**src/rtl/module_imem_loader_pkg.sv**
```systemverilog
// Shared definitions for the instruction-memory loader: FSM encoding and
// the word/byte address relationship used when writing the image.
package module_imem_loader_pkg;

    typedef enum logic [1:0] {
        ST_IDLE  = 2'd0,
        ST_LOAD  = 2'd1,
        ST_DONE  = 2'd2,
        ST_ERROR = 2'd3
    } loader_state_e;

    localparam int BYTES_PER_WORD  = 4;
    localparam int WORD_ADDR_SHIFT = 2;

endpackage : module_imem_loader_pkg

```
**src/rtl/module_watchdog_counter.sv**
```systemverilog
// Idle watchdog: counts enabled cycles since the last clear and flags the
// cycle in which the count reaches TIMEOUT. TIMEOUT=0 disables it entirely.
module module_watchdog_counter #(
    parameter int TIMEOUT = 256
) (
    input  logic clk,
    input  logic rst,
    input  logic clear,
    input  logic enable,
    output logic expired
);

    localparam int CNT_W = (TIMEOUT > 1) ? $clog2(TIMEOUT + 1) : 1;

    generate
        if (TIMEOUT > 0) begin : g_enabled
            localparam logic [CNT_W-1:0] LAST_IDLE = CNT_W'(TIMEOUT - 1);
            localparam logic [CNT_W-1:0] LIMIT     = CNT_W'(TIMEOUT);
            localparam logic [CNT_W-1:0] ONE       = CNT_W'(1);

            logic [CNT_W-1:0] count_r;

            // Idle cycle counter, saturating at TIMEOUT.
            always_ff @(posedge clk) begin
                if (rst) begin
                    count_r <= '0;
                end else if (clear) begin
                    count_r <= '0;
                end else if (enable && (count_r != LIMIT)) begin
                    count_r <= count_r + ONE;
                end else begin
                    count_r <= count_r;
                end
            end

            // Fires during the idle cycle that brings the count to TIMEOUT.
            assign expired = enable && !clear && (count_r == LAST_IDLE);
        end else begin : g_disabled
            logic unused_s;
            assign unused_s = clk ^ rst ^ clear ^ enable;
            assign expired  = 1'b0;
        end
    endgenerate

endmodule : module_watchdog_counter

```
**src/rtl/module_imem_loader.sv**
```systemverilog
// Boot loader for the instruction memory: streams words into consecutive
// 4-byte addresses while holding the CPU, then hands addr back to the PC.
module module_imem_loader
    import module_imem_loader_pkg::*;
#(
    parameter int WORD_SIZE    = 32,
    parameter int ADDRESS_BITS = 32,
    parameter int MEMORY       = 1024,
    parameter int TIMEOUT      = 256
) (
    input  logic                    clk,
    input  logic                    rst,
    input  logic                    load_start,
    input  logic [ADDRESS_BITS-1:0] load_len,
    input  logic                    in_valid,
    input  logic [WORD_SIZE-1:0]    in_data,
    output logic                    in_ready,
    input  logic [ADDRESS_BITS-1:0] pc,
    output logic                    prog,
    output logic [ADDRESS_BITS-1:0] addr,
    output logic [WORD_SIZE-1:0]    code,
    output logic                    cpu_hold,
    output logic                    load_done,
    output logic                    load_error
);

    localparam logic [ADDRESS_BITS:0]   MEM_LIMIT = (ADDRESS_BITS + 1)'(MEMORY);
    localparam logic [ADDRESS_BITS-1:0] ONE_A     = ADDRESS_BITS'(1);

    loader_state_e           state_r;
    logic                    prog_r;
    logic [WORD_SIZE-1:0]    code_r;
    logic [ADDRESS_BITS-1:0] load_addr_r;
    logic                    cpu_hold_r;
    logic                    in_ready_r;
    logic                    load_done_r;
    logic                    load_error_r;
    logic [ADDRESS_BITS-1:0] count_r;
    logic [ADDRESS_BITS-1:0] len_r;

    logic                    transfer_s;
    logic                    len_ok_s;
    logic                    last_word_s;
    logic                    wd_clear_s;
    logic                    wd_enable_s;
    logic                    wd_expired_s;

    // in_ready_r is only ever set while in LOAD, so it qualifies the handshake alone.
    assign transfer_s  = in_valid && in_ready_r;
    assign len_ok_s    = (load_len != '0) && ({1'b0, load_len} <= MEM_LIMIT);
    assign last_word_s = (count_r == (len_r - ONE_A));
    assign wd_clear_s  = (state_r != ST_LOAD) || transfer_s;
    assign wd_enable_s = (state_r == ST_LOAD) && !transfer_s;

    module_watchdog_counter #(
        .TIMEOUT (TIMEOUT)
    ) u_idle_watchdog (
        .clk     (clk),
        .rst     (rst),
        .clear   (wd_clear_s),
        .enable  (wd_enable_s),
        .expired (wd_expired_s)
    );

    // Loader FSM and all registered outputs.
    always_ff @(posedge clk) begin
        if (rst) begin
            state_r      <= ST_IDLE;
            prog_r       <= 1'b0;
            code_r       <= '0;
            load_addr_r  <= '0;
            cpu_hold_r   <= 1'b1;
            in_ready_r   <= 1'b0;
            load_done_r  <= 1'b0;
            load_error_r <= 1'b0;
            count_r      <= '0;
            len_r        <= '0;
        end else begin
            prog_r <= 1'b0;
            case (state_r)
                ST_IDLE, ST_DONE, ST_ERROR: begin
                    if (load_start && len_ok_s) begin
                        state_r      <= ST_LOAD;
                        in_ready_r   <= 1'b1;
                        cpu_hold_r   <= 1'b1;
                        load_done_r  <= 1'b0;
                        load_error_r <= 1'b0;
                        count_r      <= '0;
                        len_r        <= load_len;
                    end else if (load_start) begin
                        state_r      <= ST_ERROR;
                        in_ready_r   <= 1'b0;
                        cpu_hold_r   <= 1'b1;
                        load_done_r  <= 1'b0;
                        load_error_r <= 1'b1;
                    end else if (state_r == ST_DONE) begin
                        // Release the CPU only once the final write pulse has gone out.
                        cpu_hold_r <= 1'b0;
                    end else begin
                        state_r <= state_r;
                    end
                end
                ST_LOAD: begin
                    if (transfer_s) begin
                        prog_r      <= 1'b1;
                        code_r      <= in_data;
                        load_addr_r <= count_r << WORD_ADDR_SHIFT;
                        count_r     <= count_r + ONE_A;
                        if (last_word_s) begin
                            state_r     <= ST_DONE;
                            in_ready_r  <= 1'b0;
                            load_done_r <= 1'b1;
                        end else begin
                            state_r <= ST_LOAD;
                        end
                    end else if (wd_expired_s) begin
                        state_r      <= ST_ERROR;
                        in_ready_r   <= 1'b0;
                        load_error_r <= 1'b1;
                    end else begin
                        state_r <= ST_LOAD;
                    end
                end
                default: begin
                    state_r    <= ST_IDLE;
                    in_ready_r <= 1'b0;
                    cpu_hold_r <= 1'b1;
                end
            endcase
        end
    end

    assign addr       = prog_r ? load_addr_r : pc;
    assign prog       = prog_r;
    assign code       = code_r;
    assign cpu_hold   = cpu_hold_r;
    assign in_ready   = in_ready_r;
    assign load_done  = load_done_r;
    assign load_error = load_error_r;

endmodule : module_imem_loader

```
**config.mk**
```make
export PLATFORM = asap7
export DESIGN_NAME = module_imem_loader
export DESIGN_NICKNAME = d
export VERILOG_FILES = /design/src/rtl/module_imem_loader_pkg.sv /design/src/rtl/module_watchdog_counter.sv /design/src/rtl/module_imem_loader.sv
export SDC_FILE = /design/constraint.sdc
export NUM_CORES = 1
export LEC_CHECK = 0
export BUFFER_PORTS_ARGS = -buffer_cell BUFx2_ASAP7_75t_R
export CAP_MARGIN = 40
export CORE_MARGIN = 1
export CORE_UTILIZATION = 50
export CORNER = WC
export DETAILED_ROUTE_END_ITERATION = 10
export PLACE_DENSITY = 0.71
export SKIP_CTS_REPAIR_TIMING = 1
export SYNTH_ARGS = -nofsm -noshare
export SYNTH_HDL_FRONTEND = slang
export SYNTH_SLANG_ARGS = --single-unit
```
**constraint.sdc**
```tcl
# times in ps, capacitances in fF
create_clock -name clk -period 950 [get_ports clk]
set_input_delay 95 -clock clk [delete_from_list [all_inputs] [get_ports clk]]
set_output_delay 95 -clock clk [all_outputs]
set_load 5 [all_outputs]
```
==> results of run 1 <==
state kept, by name, summed over array words and instances (netlist names), 2 cells and up:
register and flops:
code 32, u_idle_watchdog.g_enabled.count_r 9, count_r 32, len_r 32
state_r 2, load_addr_r 30
per-layer routing:
layer	up-vias	track usage (%)	wire length (um)
M7	-	0	0
M6	0	0	0
M5	0	2.90	76
M4	94	2.85	198
M3	429	15.8	954
M2	4148	24.0	970
M1	3094	-	-
cell families (layout without fill, tap and decap cells):
kind of cell	Yosys count	count (layout)	synth area share, %
DFF	142	142	37.7
buffers and inverters	201	282	11.3
adders and majority gates	1	1	0.119
AOI/OAI and AO/OA	195	195	18.9
xor gates and xnor gates	52	52	7.59
and+or+nand+nor	294	294	24.4
Yosys cell counts (2+ instances only):
cell type / n
OAI21x1_ASAP7_75t_R: 13
OR4x1_ASAP7_75t_R: 23
DFFHQNx1_ASAP7_75t_R: 142
BUFx2_ASAP7_75t_R: 119
AND3x1_ASAP7_75t_R: 41
BUFx3_ASAP7_75t_R: 3
AND4x1_ASAP7_75t_R: 24
AND2x2_ASAP7_75t_R: 22
NOR2x1_ASAP7_75t_R: 51
OA21x2_ASAP7_75t_R: 7
INVx1_ASAP7_75t_R: 79
OR5x1_ASAP7_75t_R: 7
OA211x2_ASAP7_75t_R: 81
XNOR2x2_ASAP7_75t_R: 45
AOI211x1_ASAP7_75t_R: 2
AND5x1_ASAP7_75t_R: 4
AO21x1_ASAP7_75t_R: 75
AO221x1_ASAP7_75t_R: 2
OR3x1_ASAP7_75t_R: 34
XOR2x2_ASAP7_75t_R: 7
NAND2x1_ASAP7_75t_R: 73
AOI21x1_ASAP7_75t_R: 11
OR2x2_ASAP7_75t_R: 13
per-stage QoR:
stage	util, %	instance area (um^2)	setup slack [ps]	total power, mW
5_1_grt	56.5	122	191	0.302
6_report	56.5	122	212	0.295
4_1_cts	56.5	122	214	0.296
3_3_place_gp	54.1	117	230	0.165
3_5_place_dp	54.1	117	224	0.165
2_1_floorplan	-	110	289	0.157
how the worst max path moves through the flow:
stage | from | end | depth (start not counted) | slack, ps
finish | len_r[0] | state_r[0] | 8 | 212
global route | len_r[0] | state_r[0] | 8 | 191
CTS | len_r[0] | state_r[0] | 8 | 214
detailed placement | len_r[2] | state_r[0] | 8 | 224
global placement | len_r[2] | state_r[0] | 8 | 230
floorplan | len_r[2] | state_r[0] | 10 | 289
cells in the final DEF (no fill, tap or decap), drive strengths merged, types with 2 or more instances in the layout:
master / count
OAI21: 13
INV: 86
OA211: 81
NOR2: 51
DFFHQN: 142
BUF: 196
XNOR2: 45
OR5: 7
NAND2: 73
AND4: 24
OR4: 23
OR2: 13
AO221: 2
OA21: 7
AO21: 75
AND2: 22
AOI21: 11
XOR2: 7
OR3: 34
AND5: 4
AOI211: 2
AND3: 41
power by group through the flow:
stage / clock network (mW) / logic (mW) / registers [mW]
3_5_place_dp: 0 / 0.0195 / 0.145
2_1_floorplan: 0 / 0.0117 / 0.145
6_report: 0.135 / 0.0194 / 0.141
3_3_place_gp: 0 / 0.0196 / 0.145
5_1_grt: 0.141 / 0.0203 / 0.141
4_1_cts: 0.136 / 0.0196 / 0.141
final cells by class:
cell class                      count  area share, %
Inverter                           79           2.85
Clock inverter                      7          0.478
Multi-Input combinational cell    542           46.0
Tap cell                          108           2.58
Sequential cell                   142           34.0
Timing Repair Buffer              172           10.3
Clock buffer                       24           3.77
tightest hold or removal path: cells and delay by family:
family / cells / cell delay (ps)
compound gates: 1 / 21
simple gates: 1 / 13
buf+inv: 1 / 32
==> impl_metrics.json, run 1 <==
{
  "cts_sinks": 142,
  "instance_count_of_the_mapped_netlist": 885,
  "layout.cells.non_filler": 1074,
  "grt_start_max_net_pins": 93,
  "power.net_switching_mw": 0.0647,
  "timing.critical_path.from_type": "flop",
  "die_width_um": 16.8,
  "cp_bufs_invs": 0,
  "total_leakage_power_nw": 1750,
  "initialDrtViolationCount": 191,
  "synth_largest_area_cell": "DFFHQNx1_ASAP7_75t_R",
  "hold_path_depth": 3,
  "latest_clock_arrival_within_the_worst_skew_pair_ps": 123,
  "final_antenna_net_count": 0,
  "biggest_cell_delay_along_the_critical_path_ps": 133,
  "power.switching_fraction_pct": 21.9,
  "peakVddDrop_uv": 970,
  "maxCapViolCount": 0,
  "worst_slew_pin_slew_ps": 251,
  "multi_input_comb_area_um2": 56.1,
  "timing.setup.tns_ps": 0,
  "seqCellArea_um2": 41.4,
  "hold_start": "load_start",
  "fp.dieArea_um2": 283,
  "most_instantiated_flip_flop_cell_in_the_synthesis_netlist": "DFFHQNx1_ASAP7_75t_R",
  "worst_slew_margin_rel_pct": 21.7,
  "worst_path_most_repeated_cell": "AND4x1_ASAP7_75t_R",
  "crit_path_top_delay_cell": "AND4x1_ASAP7_75t_R",
  "status": "finished, final reports clean",
  "num_antenna_cells": 0,
  "critical_path_class": "reg -> reg",
  "synth-seq-area-share_pct": 37.7,
  "ys_warn_count": 1,
  "synth_top_cell_area_share_pct": 37.7,
  "intPower_mw": 0.229,
  "timing.critical_path.arrival_ps": 849,
  "die_h_um": 16.8,
  "layout-drive-gt1-share_pct": 39.5,
  "worstRegToRegCells": 8,
  "pwr-share-clk_pct": 45.7,
  "cts.htree.levels": 4,
  "clock-root-buffer": "BUFx4_ASAP7_75t_R",
  "fp-row-count": 54,
  "number_of_instances_in_the_placed_design": 1043,
  "hpwlAfterDp_um": 1600,
  "first_pass_grt_wire_length_um": 3430,
  "worstHoldPathType": "in -> reg",
  "path_delay_family": "simple AND/OR/NAND/NOR gates",
  "cts_buffer_depth": 2,
  "comb_power_share_pct": 6.6,
  "powerDensity_nw_per_um2": 2420,
  "post_synth.cell_area_avg_um2": 0.124,
  "syn_area_um2": 110,
  "crit_path_end_kind": "flop",
  "initial_core_util_pct": 51.0,
  "synth_cell_types": 30,
  "fp.coreArea_um2": 216,
  "timing.critical_path.fanout_max": 15,
  "timing.reg2reg.setup_slack_ps": 212,
  "fillers": 1143,
  "hold_end": "cpu_hold",
  "grt_remaining_overflow": 0,
  "worst-endpoint-required_ps": 1062,
  "achievable_freq_mhz": 1360,
  "cts_tree": "done",
  "final-hold-violation-count": 0,
  "finalCritPeriodShare_pct": 77.7,
  "detail_route.first_pass.iterations": 4,
  "avgViaCountPerCell": 7.23,
  "wire_per_inst_um": 2.05,
  "ys_async_sr_fraction_pct": 0,
  "worstReg2RegEnd": "state_r[0]",
  "ios": 169,
  "crit_chain": "AND4x1, AND4x1, AND4x1, XNOR2x2, OR5x1, OR5x1, OR3x1, OA211x2",
  "area_growth_syn_to_layout_pct": 10.9,
  "cts.clk_slew.worst_paths_ps": 23,
  "drt_drc_violations_left": 0,
  "grt_setup_unrepaired": "false",
  "totalWireLength_um": 2200,
  "buffer_ports.inserted": 168,
  "register_bit_total_from_synthesis": 142,
  "hold-worst-slack_ps": 18.5,
  "vias": 7765,
  "seq_power_share_pct": 47.7,
  "netlist_top_cells_area": "DFFHQNx1_ASAP7_75t_R 38%, OA211x2_ASAP7_75t_R 8.6%, BUFx2_ASAP7_75t_R 7.9%, XNOR2x2_ASAP7_75t_R 6.6%, AO21x1_ASAP7_75t_R 6.0%",
  "timing_max_transition_violations_final": 0,
  "finalClockSkew_ps": 7.85,
  "num-nets-final": 1054,
  "source_of_the_worst_register_to_register_timing_path": "len_r[0]",
  "synth_nets": 985,
  "final.min_clock_period_ps": 738,
  "finalSetupViolCount": 0,
  "cts_made_buffers": 17,
  "first_global_vias": 6846,
  "globalplace.congestion": 0.570,
  "grt_use_total_pct": 9.23
}
(Power assumes the default switching activity.)
==> run 2: changes to the inputs <==
PLACE_DENSITY = 0.74   (was 0.71)
clock period = 607 ps   (was 950 ps; I/O delays follow)
==> run 2 against run 1 <==
Against the previous run: setup slack got worse by 200 ps; global-route usage increased by 0.38 points; first-iteration DRC count increased by 5.8%; worst hold slack got worse by 9.0 ps; critical endpoint unchanged; highest routed layer unchanged.
==> impl_metrics.json, run 2 (synthesized netlist as in run 1, its figures left out) <==
{
  "hold-worst-slack_ps": 9.43,
  "fp-row-count": 54,
  "hpwlAfterDp_um": 1710,
  "finalClockSkew_ps": 8.00,
  "first_pass_grt_wire_length_um": 3540,
  "final_power_mw": 0.497,
  "peakVddDrop_uv": 1720,
  "cts.clk_slew.worst_paths_ps": 24,
  "cp_bufs_invs": 1,
  "grt_start_max_net_pins": 93,
  "worst_slew_pin_slew_ps": 272,
  "finalSetupViolCount": 0,
  "total_number_of_cells_along_the_worst_setup_path": 9,
  "num-nets-final": 1167,
  "timing.critical_path.arrival_ps": 708,
  "cts_buffer_depth": 2,
  "worst-endpoint-required_ps": 720,
  "placed_cell_area_um2": 121,
  "final.min_clock_period_ps": 595,
  "crit_path_top_delay_cell": "DFFHQNx1_ASAP7_75t_R",
  "cts.htree.levels": 4,
  "total_leakage_power_nw": 1930,
  "grt_use_total_pct": 9.61,
  "cts_tree": "done",
  "wire_per_inst_um": 1.99,
  "globalplace.congestion": 0.551,
  "grt_setup_unrepaired": "false",
  "biggest_cell_delay_along_the_critical_path_ps": 91,
  "initialDrtViolationCount": 202,
  "final_antenna_net_count": 0,
  "vias": 8408,
  "detail_route.wirelength.m2_um": 957,
  "cts_sinks": 142,
  "detailroute.wirelength.m4_um": 282,
  "path_delay_family": "simple AND/OR/NAND/NOR gates",
  "avgViaCountPerCell": 7.08,
  "clock-root-buffer": "BUFx4_ASAP7_75t_R",
  "final-hold-violation-count": 0,
  "crit_chain": "AND4x2, AND4x2, BUFx2, AOI21x1, OR4x1, AO221x1, OR5x1, OR3x1, OA211x2",
  "fillers": 1087,
  "powerDensity_nw_per_um2": 3750,
  "layout-drive-gt1-share_pct": 46.5,
  "achievable_freq_mhz": 1680,
  "status": "finished, final reports clean",
  "first_global_vias": 7215,
  "cts_made_buffers": 17,
  "wl_m3_um": 1050,
  "layout.cell_area.non_filler_um2": 133,
  "ios": 169,
  "layout_common_cells": "278 x BUFx2_ASAP7_75t_R, 141 x DFFHQNx1_ASAP7_75t_R, 81 x OA211x2_ASAP7_75t_R, 78 x INVx1_ASAP7_75t_R, 75 x AO21x1_ASAP7_75t_R",
  "mostFrequentLayoutCell": "BUFx2_ASAP7_75t_R",
  "critical_path_class": "reg -> reg",
  "num_antenna_cells": 0,
  "worst_slew_margin_rel_pct": 15.0,
  "worstRegToRegCells": 9,
  "finalCritPeriodShare_pct": 98.0,
  "initial_core_util_pct": 51.0,
  "latest_clock_arrival_within_the_worst_skew_pair_ps": 125,
  "totalWireLength_um": 2370,
  "grt_remaining_overflow": 0,
  "detail_route.first_pass.iterations": 4,
  "fp.dieArea_um2": 283,
  "crit_path_end_kind": "flop",
  "timing.critical_path.fanout_max": 5,
  "drt_drc_violations_left": 0,
  "die_h_um": 16.8,
  "fp.coreArea_um2": 216,
  "timing_max_transition_violations_final": 0,
  "maxCapViolCount": 0,
  "buffer_ports.inserted": 168,
  "hold_path_depth": 4,
  "worst_path_most_repeated_cell": "AND4x2_ASAP7_75t_R",
  "timing.critical_path.from_type": "flop",
  "dr.max_layer_used": "M5",
  "worstHoldPathType": "in -> reg",
  "die_width_um": 16.8,
  "area_growth_syn_to_layout_pct": 20.6
}
==> run 2: cell count changes in the layout (fill, tap and decap cells not counted), moves of 3 or more <==
cell	previous run	this run
AND4x1_ASAP7_75t_R	24	20
AND4x2_ASAP7_75t_R	0	5
BUFx2_ASAP7_75t_R	173	278
BUFx3_ASAP7_75t_R	0	3
INVx3_ASAP7_75t_R	5	1
==> run 2: layer usage <==
metal,GRT usage (%),vias to the layer above
M5,3.00,0
M4,3.13,92
M2,24.0,4448
M7,0,-
M1,-,3324
M6,0,0
M3,17.2,544
==> run 2: worst paths after layout <==
path | slack [ps] | to | startpoint
worst max-delay path | 12 | state_r[0] | len_r[2]
worst min-delay path | 9 | cpu_hold | load_start
worst max register to register | 12 | state_r[0] | len_r[2]
worst min register to register | 89 | len_r[31] | len_r[31]
==> run 2: power by group <==
group | internal [mW] | switching (mW)
sequential | 0.219 | 0.000518
combinational | 0.0160 | 0.0170
clock | 0.143 | 0.0997
total | 0.378 | 0.117
==> run 2: area by class of cell <==
type	instances	area, um^2	share of cell area, %
Clock buffer	21	4.80	3.62
Sequential cell	142	41.4	31.3
Clock inverter	11	2.29	1.73
Inverter	79	3.47	2.62
Timing Repair Buffer	284	20.9	15.8
Tap cell	108	3.15	2.38
Multi-Input combinational cell	543	56.5	42.6
==> run 2: tightest hold or removal path, delay by kind of cell <==
kind                   cells  cell delay (ps)
buffers and inverters      2               58
AOI/OAI and AO/OA          1               21
and+or+nand+nor            1               13
==> run 2: metrics by stage <==
step                setup TNS [ps]  util [%]  instances  setup WS, ps
CTS                              0      59.5       1135         0.290
floorplan                     -107         -        885         -39.5
finish                           0      61.4       1188          12.1
global route                     0      61.4       1188          3.36
detailed placement               0      56.2       1103          9.57
global placement                 0      56.2       1103          13.6
==> run 3: changes to the inputs <==
CORE_ASPECT_RATIO = 0.5   (was not set)
==> run 3 against run 2 <==
Against the previous run: utilization is 0.87 points lower; clock skew is 0.094 ps higher; cell count is 2.9% lower; combinational power hardly changed; fmax is 1.1% lower; final area is 2.0% lower; sequential share of layout area is 0.63 points higher; setup slack worse by 6.8 ps; first-iteration DRC count is 15% higher; die area is 1.3% higher; global-route usage is 0.16 points higher; critical path type unchanged; critical endpoint unchanged.
==> impl_metrics.json, run 3 (synthesized netlist as in run 1, its figures left out) <==
{
  "status": "finished, final reports clean",
  "total_leakage_power_nw": 1920,
  "number_of_instances_in_the_placed_design": 1072,
  "initialDrtViolationCount": 232,
  "cts_buffer_depth": 2,
  "timing.critical_path.fanout_max": 5,
  "detailroute.wirelength.m4_um": 239,
  "final.min_clock_period_ps": 602,
  "layout.cells.non_filler": 1153,
  "initial_core_util_pct": 51.3,
  "placed_cell_area_um2": 120,
  "layout-drive-gt1-share_pct": 46.1,
  "hpwlAfterDp_um": 1770,
  "grt_use_total_pct": 9.77,
  "worst_slew_margin_rel_pct": 22.7,
  "detail_route.first_pass.iterations": 4,
  "latest_clock_arrival_within_the_worst_skew_pair_ps": 124,
  "grt_setup_unrepaired": "true",
  "finalCritPeriodShare_pct": 99.1,
  "final_antenna_net_count": 0,
  "mostFrequentLayoutCell": "BUFx2_ASAP7_75t_R",
  "worstHoldPathType": "in -> reg",
  "timing.critical_path.from_type": "flop",
  "crit_path_end_kind": "flop",
  "cts.htree.levels": 4,
  "first_pass_grt_wire_length_um": 3620,
  "die_h_um": 12.5,
  "worst-endpoint-required_ps": 720,
  "detail_route.wirelength.m2_um": 1000,
  "grt_start_max_net_pins": 93,
  "worst_slew_pin_slew_ps": 247,
  "wl_m3_um": 1020,
  "timing.critical_path.arrival_ps": 715,
  "totalWireLength_um": 2370,
  "critical_path_class": "reg -> reg",
  "achievable_freq_mhz": 1660,
  "maxCapViolCount": 0,
  "fillers": 1063,
  "powerDensity_nw_per_um2": 3730,
  "timing_max_transition_violations_final": 0,
  "finalClockSkew_ps": 8.10,
  "first_global_vias": 7509,
  "num_antenna_cells": 0,
  "cts_made_buffers": 17,
  "timing.setup.tns_ps": 0,
  "fp.coreArea_um2": 214,
  "layout.cell_area.non_filler_um2": 130,
  "final_power_mw": 0.485,
  "layout_common_cells": "276 x BUFx2_ASAP7_75t_R, 141 x DFFHQNx1_ASAP7_75t_R, 81 x OA211x2_ASAP7_75t_R, 78 x INVx1_ASAP7_75t_R, 75 x AO21x1_ASAP7_75t_R",
  "cts_tree": "done",
  "fp.dieArea_um2": 287,
  "finalSetupViolCount": 0,
  "wire_per_inst_um": 2.06,
  "peakVddDrop_uv": 2000,
  "fp-row-count": 38,
  "grt_remaining_overflow": 0,
  "num-nets-final": 1164,
  "cts.clk_slew.worst_paths_ps": 22,
  "final-hold-violation-count": 0,
  "globalplace.congestion": 0.606,
  "buffer_ports.inserted": 168,
  "ios": 169,
  "drt_drc_violations_left": 0,
  "avgViaCountPerCell": 7.33,
  "area_growth_syn_to_layout_pct": 18.1,
  "die_width_um": 23.0,
  "cts_sinks": 142,
  "vias": 8456,
  "clock-root-buffer": "BUFx4_ASAP7_75t_R"
}
## run 3: cell types whose count changed in the layout (fill, tap and decap cells not counted), sizes merged
| cell | change |
|---|---|
| BUF | +3 |
| INV | -1 |
| CKINVDC | -5 |
## run 3: critical path: stages, from the launching register on
cell and delay [ps]:
DFFHQNx1_ASAP7_75t_R 89, AND4x2_ASAP7_75t_R 70, AND4x2_ASAP7_75t_R 67, AND4x1_ASAP7_75t_R 51
XNOR2x2_ASAP7_75t_R 54, OR5x1_ASAP7_75t_R 64, OR5x1_ASAP7_75t_R 79, OR3x1_ASAP7_75t_R 57
OA211x2_ASAP7_75t_R 60
## run 3: cell type report
cell class                 count  area (um^2)  share of cell area, %
sequential                   142         41.4                   31.9
multi-input combinational    543         56.3                   43.3
timing repair buffer         281         20.7                   15.9
clock inverter                 5        0.423                  0.326
inverter                      79         3.47                   2.67
clock buffer                  27         5.35                   4.12
tap                           76         2.22                   1.71
## run 3: per-stage QoR
step	utilization, %	hold slack [ps]	setup slack (ps)
6_report	60.6	11.2	5.39
3_5_place_dp	56.2	86.6	4.26
2_1_floorplan	-	73.3	-39.5
3_3_place_gp	56.2	86.8	10.1
5_1_grt	60.6	3.39	-3.95
4_1_cts	58.9	-20.1	-3.59
## run 3: path summary, 6_finish.rpt
check	start	end	slack, ps	cells after the start
hold / removal	load_start	state_r[1]	11	4
hold reg to reg	len_r[31]	len_r[31]	88	1
setup reg to reg	len_r[1]	state_r[0]	5	8
setup / recovery	len_r[1]	state_r[0]	5	8
## run 3: where the power goes
| group | internal [mW] | total [mW] | switching [mW] | leakage, nW |
|---|---|---|---|---|
| logic | 0.0160 | 0.0343 | 0.0169 | 1440 |
| clock network | 0.146 | 0.231 | 0.0843 | 117 |
| registers | 0.219 | 0.220 | 0.000482 | 358 |
## run 3: metal layers
metal | global-route usage [%] | share of wire (%) | vias to the layer above
M1 | - | - | 3318
M2 | 24.6 | 42 | 4461
M3 | 17.2 | 43 | 561
M4 | 3.24 | 10 | 116
M5 | 2.99 | 4.4 | 0
M6 | 0 | 0 | 0
M7 | 0 | 0 | -
